**src/rtl/decode_stage.sv**
```systemverilog
// Decode / register-read stage: decodes a MIPS subset, reads the register file,
// tracks pending writes with a busy scoreboard and hands a registered slot to execute.
module decode_stage #(
  parameter int                DATA_W   = 32,
  parameter logic [DATA_W-1:0] REG_INIT = '0
) (
  input  logic              clk,
  input  logic              rst,
  input  logic              if_valid,
  input  logic [31:0]       if_inst,
  output logic              if_ready,
  output logic              ex_valid,
  input  logic              ex_ready,
  output logic [31:0]       ex_inst,
  output logic [DATA_W-1:0] ex_op_a,
  output logic [DATA_W-1:0] ex_op_b,
  output logic [DATA_W-1:0] ex_imm,
  output logic [1:0]        ex_alu_op,
  output logic              ex_mem_rd,
  output logic              ex_mem_wr,
  output logic              ex_reg_wr,
  output logic [4:0]        ex_dst,
  input  logic              wb_en,
  input  logic [4:0]        wb_addr,
  input  logic [DATA_W-1:0] wb_data,
  output logic              ill_inst
);

  localparam logic [5:0] OP_RTYPE = 6'b000000;
  localparam logic [5:0] OP_LW    = 6'b100011;
  localparam logic [5:0] OP_SW    = 6'b101011;
  localparam logic [5:0] FN_ADD   = 6'b100000;
  localparam logic [5:0] FN_SUB   = 6'b100010;
  localparam logic [5:0] FN_SLT   = 6'b101010;

  localparam logic [1:0] ALU_ADD = 2'b00;
  localparam logic [1:0] ALU_SUB = 2'b01;
  localparam logic [1:0] ALU_SLT = 2'b10;

  logic [DATA_W-1:0] regs [32];
  logic [31:0]       busy;
  logic [31:0]       busy_next;

  logic [5:0] opcode;
  logic [5:0] funct;
  logic [4:0] rs;
  logic [4:0] rt;
  logic [4:0] rd;

  logic       dec_legal;
  logic [1:0] dec_alu_op;
  logic       dec_mem_rd;
  logic       dec_mem_wr;
  logic       dec_reg_wr;
  logic [4:0] dec_dst;
  logic       use_rs;
  logic       use_rt;

  logic [DATA_W-1:0] rd_a;
  logic [DATA_W-1:0] rd_b;
  logic [DATA_W-1:0] imm_ext;
  logic              clr_rs;
  logic              clr_rt;
  logic              hazard;
  logic              accept;
  logic              load_slot;

  assign opcode = if_inst[31:26];
  assign rs     = if_inst[25:21];
  assign rt     = if_inst[20:16];
  assign rd     = if_inst[15:11];
  assign funct  = if_inst[5:0];

  // Illegal encodings claim no sources so they can never stall the front end.
  always_comb begin
    dec_legal  = 1'b0;
    dec_alu_op = ALU_ADD;
    dec_mem_rd = 1'b0;
    dec_mem_wr = 1'b0;
    dec_reg_wr = 1'b0;
    dec_dst    = 5'd0;
    use_rs     = 1'b0;
    use_rt     = 1'b0;
    case (opcode)
      OP_RTYPE: begin
        case (funct)
          FN_ADD: begin
            dec_legal  = 1'b1;
            dec_alu_op = ALU_ADD;
          end
          FN_SUB: begin
            dec_legal  = 1'b1;
            dec_alu_op = ALU_SUB;
          end
          FN_SLT: begin
            dec_legal  = 1'b1;
            dec_alu_op = ALU_SLT;
          end
          default: dec_legal = 1'b0;
        endcase
        if (dec_legal) begin
          dec_reg_wr = 1'b1;
          dec_dst    = rd;
          use_rs     = 1'b1;
          use_rt     = 1'b1;
        end
      end
      OP_LW: begin
        dec_legal  = 1'b1;
        dec_alu_op = ALU_ADD;
        dec_mem_rd = 1'b1;
        dec_reg_wr = 1'b1;
        dec_dst    = rt;
        use_rs     = 1'b1;
      end
      OP_SW: begin
        dec_legal  = 1'b1;
        dec_alu_op = ALU_ADD;
        dec_mem_wr = 1'b1;
        use_rs     = 1'b1;
        use_rt     = 1'b1;
      end
      default: dec_legal = 1'b0;
    endcase
  end

  // A same-cycle writeback is forwarded so the instruction sees the value being written.
  assign rd_a = (rs == 5'd0) ? '0 :
                (wb_en && (wb_addr == rs)) ? wb_data : regs[rs];
  assign rd_b = (rt == 5'd0) ? '0 :
                (wb_en && (wb_addr == rt)) ? wb_data : regs[rt];

  assign imm_ext = {{(DATA_W-16){if_inst[15]}}, if_inst[15:0]};

  assign clr_rs = wb_en && (wb_addr == rs);
  assign clr_rt = wb_en && (wb_addr == rt);
  assign hazard = (use_rs && busy[rs] && !clr_rs) ||
                  (use_rt && busy[rt] && !clr_rt);

  assign if_ready  = (!ex_valid || ex_ready) && !hazard;
  assign accept    = if_valid && if_ready;
  assign load_slot = accept && dec_legal;

  // Clear is applied before set so a new producer wins over a retiring one.
  always_comb begin
    busy_next = busy;
    if (wb_en) begin
      busy_next[wb_addr] = 1'b0;
    end
    if (load_slot && dec_reg_wr && (dec_dst != 5'd0)) begin
      busy_next[dec_dst] = 1'b1;
    end
    busy_next[0] = 1'b0;
  end

  always_ff @(posedge clk or posedge rst) begin
    if (rst) begin
      busy <= '0;
    end else begin
      busy <= busy_next;
    end
  end

  always_ff @(posedge clk or posedge rst) begin
    if (rst) begin
      for (int i = 0; i < 32; i++) begin
        regs[i] <= REG_INIT;
      end
    end else if (wb_en && (wb_addr != 5'd0)) begin
      regs[wb_addr] <= wb_data;
    end
  end

  // Slot contents only change on a legal accept, so they stay put while stalled.
  always_ff @(posedge clk or posedge rst) begin
    if (rst) begin
      ex_valid  <= 1'b0;
      ex_inst   <= '0;
      ex_op_a   <= '0;
      ex_op_b   <= '0;
      ex_imm    <= '0;
      ex_alu_op <= 2'b00;
      ex_mem_rd <= 1'b0;
      ex_mem_wr <= 1'b0;
      ex_reg_wr <= 1'b0;
      ex_dst    <= 5'd0;
      ill_inst  <= 1'b0;
    end else begin
      ill_inst <= accept && !dec_legal;
      if (load_slot) begin
        ex_valid  <= 1'b1;
        ex_inst   <= if_inst;
        ex_op_a   <= rd_a;
        ex_op_b   <= rd_b;
        ex_imm    <= imm_ext;
        ex_alu_op <= dec_alu_op;
        ex_mem_rd <= dec_mem_rd;
        ex_mem_wr <= dec_mem_wr;
        ex_reg_wr <= dec_reg_wr;
        ex_dst    <= dec_dst;
      end else if (ex_ready) begin
        ex_valid <= 1'b0;
      end
    end
  end

endmodule

```
**config.mk**
```make
export PLATFORM = ihp-sg13g2
export DESIGN_NAME = decode_stage
export DESIGN_NICKNAME = d
export VERILOG_FILES = /design/src/rtl/decode_stage.sv
export SDC_FILE = /design/constraint.sdc
export NUM_CORES = 2
export LEC_CHECK = 0
export BUFFER_PORTS_ARGS = -buffer_cell sg13g2_buf_2
export CAP_MARGIN = 0
export CORE_MARGIN = 20
export CORE_UTILIZATION = 52
export CTS_CLUSTER_DIAMETER = 150
export DETAILED_ROUTE_END_ITERATION = 6
export PLACE_DENSITY = 0.72
export SLEW_MARGIN = 15
export SYNTH_ARGS = -nofsm -noshare
export SYNTH_HDL_FRONTEND = slang
export SYNTH_SLANG_ARGS = --single-unit
```
**constraint.sdc**
```tcl
create_clock -name clk -period 36.5 [get_ports clk]
set_input_delay 10.95 -clock clk [delete_from_list [all_inputs] [get_ports clk]]
set_output_delay 10.95 -clock clk [all_outputs]
set_load 0.01 [all_outputs]
```
**ihp-sg13g2_excerpts/config.mk**
```make
# Excerpt of ihp-sg13g2/config.mk
# A value set with ?= is a default, which the design's own settings replace.
export DONT_USE_CELLS += \
sg13g2_lgcp_1 \
sg13g2_sighold \
sg13g2_slgcp_1 \
sg13g2_dfrbp_2
export IO_PLACER_V ?= Metal2
export IO_PLACER_H ?= Metal3
export CORE_MARGIN ?= 17.5
export PLACE_DENSITY ?= 0.65
export MIN_ROUTING_LAYER    ?= Metal2
export MAX_ROUTING_LAYER    ?= Metal5
```
**ihp-sg13g2_excerpts/tech.lef**
```lef
# Excerpt of ihp-sg13g2/lef/sg13g2_tech.lef
LAYER Metal1
  TYPE ROUTING ;
  DIRECTION HORIZONTAL ;
  PITCH 0.42 ;
  WIDTH 0.16 ;
END Metal1
LAYER Metal2
  TYPE ROUTING ;
  DIRECTION VERTICAL ;
  PITCH 0.48 ;
  WIDTH 0.20 ;
END Metal2
LAYER Metal3
  TYPE ROUTING ;
  DIRECTION HORIZONTAL ;
  PITCH 0.42 ;
  WIDTH 0.20 ;
END Metal3
LAYER Metal4
  TYPE ROUTING ;
  DIRECTION VERTICAL ;
  PITCH 0.48 ;
  WIDTH 0.20 ;
END Metal4
LAYER Metal5
  TYPE ROUTING ;
  DIRECTION HORIZONTAL ;
  PITCH 0.42 ;
  WIDTH 0.20 ;
END Metal5
# Excerpt of ihp-sg13g2/lef/sg13g2_stdcell.lef
SITE CoreSite
  CLASS CORE ;
  SIZE 0.48 BY 3.78 ;
END CoreSite
```
**ihp-sg13g2_excerpts/setRC.tcl**
```tcl
# Excerpt of ihp-sg13g2/setRC.tcl
# kohm/um and pF/um, for estimates until the routed wires are extracted.
set_layer_rc -layer Metal2 -resistance 2.53519E-03 -capacitance 1.69121E-04
set_layer_rc -layer Metal3 -resistance 1.54329E-03 -capacitance 1.82832E-04
set_layer_rc -layer Metal4 -resistance 6.31424E-04 -capacitance 1.66454E-04
set_layer_rc -layer Metal5 -resistance 6.84051E-04 -capacitance 8.57431E-05
set_wire_rc -signal -resistance 2.07259E-03 -capacitance 1.73072E-04
set_wire_rc -clock -resistance 2.48603E-03 -capacitance 1.44812E-04
```
**ihp-sg13g2_excerpts/cells.lib**
```liberty
/* Excerpt of the cell library that the flow read, with its values unchanged. It holds, for a
   selection of cell families, the type with the most instances after synthesis. It also covers part
   of the worst setup path after synthesis. Some of that path's arcs have their delay table, with
   only the index points near the path's slews and loads. Where several tables fit an arc's edges,
   the slowest sets its delay; tables that set no delay on this path are left out. Other cells,
   attributes and tables are omitted. */
/* ihp-sg13g2/lib/sg13g2_stdcell_typ_1p20V_25C.lib */
library (sg13g2_stdcell_typ_1p20V_25C) {
  delay_model : table_lookup;
  capacitive_load_unit (1,pf);
  leakage_power_unit : "1pW";
  time_unit : "1ns";
  voltage_unit : "1V";
  input_threshold_pct_fall : 50;
  input_threshold_pct_rise : 50;
  nom_temperature : 25;
  nom_voltage : 1.2;
  output_threshold_pct_fall : 50;
  output_threshold_pct_rise : 50;
  slew_lower_threshold_pct_fall : 20;
  slew_lower_threshold_pct_rise : 20;
  slew_upper_threshold_pct_fall : 80;
  slew_upper_threshold_pct_rise : 80;
  operating_conditions (sg13g2_stdcell_typ_1p20V_25C) {
    process : 1;
    temperature : 25;
    voltage : 1.2;
  }
  lu_table_template (TIMING_DELAY_7x7ds1) {
    variable_1 : input_net_transition;
    variable_2 : total_output_net_capacitance;
  }
  cell (sg13g2_a21o_2) {
    area : 14.5152;
    pin (X) {
      direction : "output";
      function : "((A1*A2)+B1)";
      timing () {
        related_pin : "B1";
        timing_sense : positive_unate;
        timing_type : combinational;
        when : "(A1 * !A2)";
        cell_fall (TIMING_DELAY_7x7ds1) {
          index_1 ("0.0186, 0.0966");
          index_2 ("0.001, 0.0468");
          values ( \
            "0.115742, 0.192986", \
            "0.149941, 0.227516" \
          );
        }
      }
    }
    pin (A1) {
      direction : "input";
      capacitance : 0.00289873;
    }
    pin (A2) {
      direction : "input";
      capacitance : 0.00289238;
    }
    pin (B1) {
      direction : "input";
      capacitance : 0.00274853;
    }
  }
  cell (sg13g2_and2_1) {
    area : 9.072;
    pin (X) {
      direction : "output";
      function : "(A*B)";
      timing () {
        related_pin : "A";
        timing_sense : positive_unate;
        timing_type : combinational;
        cell_fall (TIMING_DELAY_7x7ds1) {
          index_1 ("0.0186, 0.0966");
          index_2 ("0.001, 0.0234");
          values ( \
            "0.0563805, 0.112298", \
            "0.0899375, 0.147249" \
          );
        }
      }
    }
    pin (A) {
      direction : "input";
      capacitance : 0.00254256;
    }
    pin (B) {
      direction : "input";
      capacitance : 0.00253612;
    }
  }
  cell (sg13g2_buf_1) {
    area : 7.2576;
    cell_leakage_power : 110.317;
    pin (X) {
      direction : "output";
      function : "A";
    }
    pin (A) {
      direction : "input";
      capacitance : 0.00226339;
    }
  }
  cell (sg13g2_buf_8) {
    area : 23.5872;
    pin (X) {
      direction : "output";
      function : "A";
      timing () {
        related_pin : "A";
        timing_sense : positive_unate;
        timing_type : combinational;
        cell_rise (TIMING_DELAY_7x7ds1) {
          index_1 ("0.0186, 0.0966");
          index_2 ("0.001, 0.1872, 0.312");
          values ( \
            "0.0558704, 0.128711, 0.172578", \
            "0.0936785, 0.167695, 0.211413" \
          );
        }
      }
    }
    pin (A) {
      direction : "input";
      capacitance : 0.00856578;
    }
  }
  cell (sg13g2_dfrbpq_1) {
    area : 48.9888;
    cell_leakage_power : 510.516;
    pin (Q) {
      direction : "output";
      function : "IQ";
    }
    pin (CLK) {
      direction : "input";
      capacitance : 0.00276968;
    }
    pin (D) {
      direction : "input";
      capacitance : 0.00141962;
    }
    pin (RESET_B) {
      direction : "input";
      capacitance : 0.00508666;
    }
    ff (IQ,IQN) {
      clear : "RESET_B'";
      clocked_on : "CLK";
      next_state : "D";
    }
  }
  cell (sg13g2_mux2_1) {
    area : 18.144;
    cell_leakage_power : 246.339;
    pin (X) {
      direction : "output";
      function : "(!S*A0)+(S*A1)";
    }
    pin (A0) {
      direction : "input";
      capacitance : 0.00278055;
    }
    pin (A1) {
      direction : "input";
      capacitance : 0.00288461;
    }
    pin (S) {
      direction : "input";
      capacitance : 0.00505031;
    }
  }
  cell (sg13g2_nand4_1) {
    area : 10.8864;
    pin (Y) {
      direction : "output";
      function : "!(A*B*C*D)";
      timing () {
        related_pin : "D";
        timing_sense : negative_unate;
        timing_type : combinational;
        cell_fall (TIMING_DELAY_7x7ds1) {
          index_1 ("0.0186, 0.0966");
          index_2 ("0.001, 0.0234, 0.039");
          values ( \
            "0.0829563, 0.26089, 0.383439", \
            "0.108794, 0.289985, 0.412895" \
          );
        }
      }
    }
    pin (A) {
      direction : "input";
      capacitance : 0.00287103;
    }
    pin (B) {
      direction : "input";
      capacitance : 0.00301034;
    }
    pin (C) {
      direction : "input";
      capacitance : 0.00302907;
    }
    pin (D) {
      direction : "input";
      capacitance : 0.00299934;
    }
  }
  cell (sg13g2_nor2_2) {
    area : 10.8864;
    pin (Y) {
      direction : "output";
      function : "!(A+B)";
      timing () {
        related_pin : "A";
        timing_sense : negative_unate;
        timing_type : combinational;
        cell_rise (TIMING_DELAY_7x7ds1) {
          index_1 ("0.0186, 0.0966");
          index_2 ("0.001, 0.0234");
          values ( \
            "0.0393946, 0.106203", \
            "0.0627281, 0.136898" \
          );
        }
      }
    }
    pin (A) {
      direction : "input";
      capacitance : 0.00580332;
    }
    pin (B) {
      direction : "input";
      capacitance : 0.00560432;
    }
  }
  cell (sg13g2_o21ai_1) {
    area : 9.072;
    pin (Y) {
      direction : "output";
      function : "!((A1+A2)*B1)";
      timing () {
        related_pin : "A2";
        timing_sense : negative_unate;
        timing_type : combinational;
        cell_fall (TIMING_DELAY_7x7ds1) {
          index_1 ("0.0186, 0.0966");
          index_2 ("0.001, 0.0234, 0.039");
          values ( \
            "0.0393224, 0.133673, 0.19786", \
            "0.0625656, 0.168741, 0.233757" \
          );
        }
      }
    }
    pin (A1) {
      direction : "input";
      capacitance : 0.00337155;
    }
    pin (A2) {
      direction : "input";
      capacitance : 0.0033406;
    }
    pin (B1) {
      direction : "input";
      capacitance : 0.00320963;
    }
  }
}
```
==> The excerpt's cells in the synthesized netlist <==
{ "synth_cells_by_type": {"columns": ["cell", "n", "area_um2"], "rows": [
  ["mux2_1", 1287, 23351.3],
  ["dfrbpq_1", 1131, 55406.3],
  ["buf_1", 250, 1814.4],
  ["o21ai_1", 173, 1569.5],
  ["nand4_1", 48, 522.5],
  ["buf_8", 47, 1108.6],
  ["and2_1", 26, 235.9],
  ["nor2_2", 2, 21.8],
  ["a21o_2", 1, 14.5],
  ["types not in the excerpt (26)", 1503, 27155.0],
  ["total", 4468, 111199.9]
]} }

==> Cell delays on the worst setup path before layout <==
OpenSTA, ideal clock, no wires.
{ "synth_launch": {"path_kind": "input -> output", "input_arrival_ns": 10.9500} }
{ "synth_path_arcs": {"columns": ["cell", "arc", "edges", "input_slew_ns", "fanout", "load_cap_pF", "arc_delay_ns", "out_arrival_ns"], "rows": [
  ["buf_8", "A->X", "fall->fall", 0.0000, 4, 0.0168, 0.0597, 11.0097],
  ["nor4_2", "C->Y", "fall->rise", 0.0213, 1, 0.0031, 0.1050, 11.1148],
  ["nand4_1", "D->Y", "rise->fall", 0.0895, 1, 0.0036, 0.1270, 11.2417],
  ["buf_4", "A->X", "fall->fall", 0.0803, 5, 0.0197, 0.1052, 11.3469],
  ["nor2_2", "A->Y", "fall->rise", 0.0319, 1, 0.0087, 0.0668, 11.4137],
  ["buf_8", "A->X", "rise->rise", 0.0585, 9, 0.0283, 0.0860, 11.4997],
  ["o21ai_1", "A2->Y", "rise->fall", 0.0293, 2, 0.0082, 0.0734, 11.5731],
  ["a21o_2", "B1->X", "fall->fall", 0.0813, 1, 0.0084, 0.1558, 11.7289],
  ["buf_8", "A->X", "fall->fall", 0.0393, 2, 0.0113, 0.0765, 11.8054],
  ["buf_8", "A->X", "fall->fall", 0.0206, 10, 0.0276, 0.0734, 11.8788],
  ["and2_1", "A->X", "fall->fall", 0.0259, 1, 0.0100, 0.0820, 11.9609]
]} }
{ "synth_capture": {"arrival_ns": 11.9609, "t_required_ns": 25.5500, "setup_slack_ns": 13.5891} }

==> flow_results.org <==
** Synth
- The average instance in the mapped netlist occupies 24.89 um^2.
- Area share of the largest cell type after synthesis :: 0.4983
- Synthesis handed over a netlist of 4468 instances.
- Number of library cell types mapped by synthesis :: 35
- Combined area of all synthesized cells :: 111200 um^2
- Predominant post-synthesis flop cell :: dfrbpq_1
- Synthesized net count :: 4542
- #FFs+latches synth :: 1131
- After synthesis, the cell types taking the most area are dfrbpq_1, mux2_1, mux4_1, buf_2, buf_1.
- YS warnings :: 1
- Most common cell in the netlist :: mux2_1
- Leading area contributor after synthesis :: dfrbpq_1
- Sorting the synthesized cells by how often they occur yields mux2_1, dfrbpq_1, mux4_1.
- Fraction of the yosys area taken by sequential cells :: 0.4983

** Place
- In this run the cell area measured after placement is 112800 um^2.
- Number of placed cells counting well taps :: 4886
- Placed wire-length estimate after detailed placement :: 192800 um
- The congestion estimate from routability-driven global placement came to 0.5085.
- Worst slack at placement :: 13070 ps
- The count of buffers added on input and output ports is 214.

** Finish
- Area used by multi-input combinational logic :: 49630 um^2
- Non-filler cells, final :: 5092
- Fill cells in the final layout number 9845.
- Antenna diode instance count :: 0
- Net count, final :: 5153
- Relative to the synthesized area, the layout overhead comes to 9.837%.
- In the final layout, the share of cells above drive strength 1 is 0.08464.
- Post-Layout Inst Area :: 122100 um^2
- Registers take 55410 um^2.

** Clocking
- Count of H-tree levels built during CTS :: 5
- Clock sink count :: 1131
- TritonCTS built the clock tree.
- Source-to-sink clock delay at the later pin of the worst-skew pair :: 420 ps
- Post-CTS setup buffers :: 0
- Cts hold-fix bufs :: 0
- Clock Tree Root :: buf_16
- TritonCTS buffer count :: 191
- Clock-pin slew was measured on the worst setup and hold paths at 20 ps.
- CTS Buffer Depth :: 4
- Once the clock tree was built, the resizer swapped 0 gates to a different size.

** STA
- Share of the clock period used by the worst path after layout :: 0.6426
- Worst-case headroom to the max-slew limit :: 0.4072
- Between clock sinks in the finished design, the worst skew comes to 14.43 ps.
- Final min period :: 23450 ps
- For the pin with the worst max-slew slack, the measured transition is 1486 ps.
- Setup repair after global routing left no endpoint under its margin.
- Summed over all failing endpoints, the final setup total negative slack is 0 ps.
- The final number of max-transition violations is 0.
- Setup violations remaining at the end of the flow were counted as 0.
- Maximum achievable frequency :: 42.64 MHz
- Final Hold Fails :: 0
- Post-route setup slack :: 13050 ps
- Pins over their fanout limit :: 1

** Status
- The flow ran to the end, but the final reports show violations.
- The final reports fail on fanout limit.

** Setup path
- Crit path launch type :: input pin
- Crit Path Category :: input pin to primary output
- In this run the worst setup path begins at if_inst[17].
- R2R Path End :: ex_op_b[21]
- Endpoint type of the worst setup path :: primary output
- Number of cells traversed by the worst register-to-register path :: 11
- Data arrives at the worst endpoint at 12500 ps.
- The worst register-to-register path begins at busy[22].
- Across all register-to-register paths, the minimum setup slack is 33760 ps.
- Ordered list of cells on the worst path :: buf_2 -> buf_1 -> buf_1 -> mux2_1 -> mux4_1 -> mux4_1 -> a22oi_1 -> and2_1 -> buf_2
- The largest single stage delay on the critical path is 240 ps.
- The slowest stage of the critical path belongs to the cell buf_1.
- The critical path runs through a total of 9 cells.
- Grouping stages by cell kind, the critical path spends the most delay in multiplexers.
- Required time of the critical path :: 25550 ps
- Worst Path Buf+Inv :: 4
- The critical path ends at if_ready.
- Along the worst path, the maximum fanout reaches 8.

** Drt
- Pre-antenna DRT Iters :: 5
- For this block, the initial DRC count from the detailed router was 2588.
- DRC errors left :: 0
- Using the TritonRoute via totals, the vias-per-cell ratio works out to 8.080.
- The detail route stage leaves a number of antenna-violating nets equal to 0.
- Across all layers, the routed design uses 41140 vias.
- Dividing the detail-routed wire length by the instance count gives 50.98 um.
- Aggregate routed wire length :: 259600 um

** Power
- Leakage power :: 6579 nW
- For this design the total switching power over the nets is 0.6996 mW.
- Logic gate share of total power :: 0.123
- Power Dens Cells :: 30.98 nW/um^2
- Sequential power share :: 0.554
- Switch share :: 0.1848
- VDD sags by at most 1.091 mV.
- Of the total power, the clock network draws 0.323.
- Int Power :: 3.078 mW
- Total power for the finished layout comes to 3.785 mW.

** Worst hold path
- Worst hold path type :: flip-flop to flip-flop

** GRT
- Overflow after GRT :: 0
- Global-route wire length before repair :: 370600 um
- Antenna violations before repair :: 0
- Global router's overall resource usage :: 0.1285
- The via count of the first global-routing pass was 42790.
- Pin count of the biggest net entering global routing :: 17

** Floorplan
- In this run the core area contains 121 standard-cell rows.
- Total number of tap cells :: 0
- Full die area :: 252400 um^2
- Horiz. Die Dim :: 502.4 um
- Core area :: 211400 um^2
- Die boundary height :: 502.4 um
- The initial utilization of the core area, before any placement, comes to 0.5260.
- Top Ports :: 215

** Job
- Across the run, the number of max-cap violations was 0.
flip-flops by register name (all words and copies together) (netlist names), 2 cells and up:
register and flops:
ex_dst 5, ex_alu_op 2, ex_op_b 32, busy 31, ex_inst 32, ex_op_a 32, regs 992
through the flow:
step,hold WS (ps),util
global route,285.0,0.5777
detailed placement,268.2,0.5335
CTS,275.8,0.5777
floorplan,271.6,-
finish,271.3,0.5777
global placement,263.9,0.5335
metal layers:
metal   global-route usage  vias to the layer above  wire length [um]
Metal3              0.2200                     1376            123000
Metal5            0.001057                        -               854
Metal4            0.005547                       54             10680
Metal1                   -                    19290                 -
Metal2              0.2942                    20420            125000
layout by cell type, fill, tap and decap left out, drive strengths merged:
master and instances:
a21o 11, a21oi 37, a221oi 77, a22oi 77
and2 26, and3 1, and4 2, buf 1214
dfrbpq 1131, inv 11, mux2 1287, mux4 434
nand2 137, nand2b 119, nand3 58, nand3b 7
nand4 48, nor2 93, nor2b 20, nor3 13
nor4 46, o21ai 173, or2 58, or4 2
xnor2 5, xor2 5
cells by family (layout without fill, tap and decap cells):
| group | Yosys count | after routing | share of synthesized area |
|---|---|---|---|
| muxes | 1721 | 1721 | 0.3587 |
| DFF | 1131 | 1131 | 0.4983 |
| and+or+nand+nor | 630 | 630 | 0.05019 |
| buffers and inverters | 601 | 1225 | 0.05548 |
| AOI/OAI and AO/OA | 375 | 375 | 0.03607 |
| xor gates and xnor gates | 10 | 10 | 0.001305 |
worst min-delay path by stage:
| stage | startpoint | endpoint | slack (ps) | depth (start not counted) |
|---|---|---|---|---|
| after floorplan | busy[4] | busy[4] | 270 | 2 |
| after global placement | ex_inst[28] | ex_inst[28] | 260 | 1 |
| after detailed placement | ex_inst[28] | ex_inst[28] | 270 | 1 |
| after CTS | ex_inst[28] | ex_inst[28] | 280 | 1 |
| after global routing | ex_inst[28] | ex_inst[28] | 290 | 1 |
| final | ex_inst[28] | ex_inst[28] | 270 | 1 |
layout make-up:
type / instances / area share
Sequential cell: 1131 / 0.4536
Inverter: 11 / 0.0004902
Timing Repair Buffer: 1008 / 0.06307
Clock buffer: 206 / 0.07650
Multi-Input combinational cell: 2736 / 0.4063
power by group through the flow:
| stage | registers (mW) | clock network, mW | logic (mW) |
|---|---|---|---|
| final | 2.10 | 1.22 | 0.464 |
| after detailed placement | 2.10 | 0 | 0.457 |
| after global routing | 2.12 | 1.26 | 0.494 |
| after global placement | 2.10 | 0 | 0.451 |
| after CTS | 2.09 | 1.21 | 0.460 |
| after floorplan | 2.20 | 0 | 0.348 |
Power figures use the tool's default switching activity.
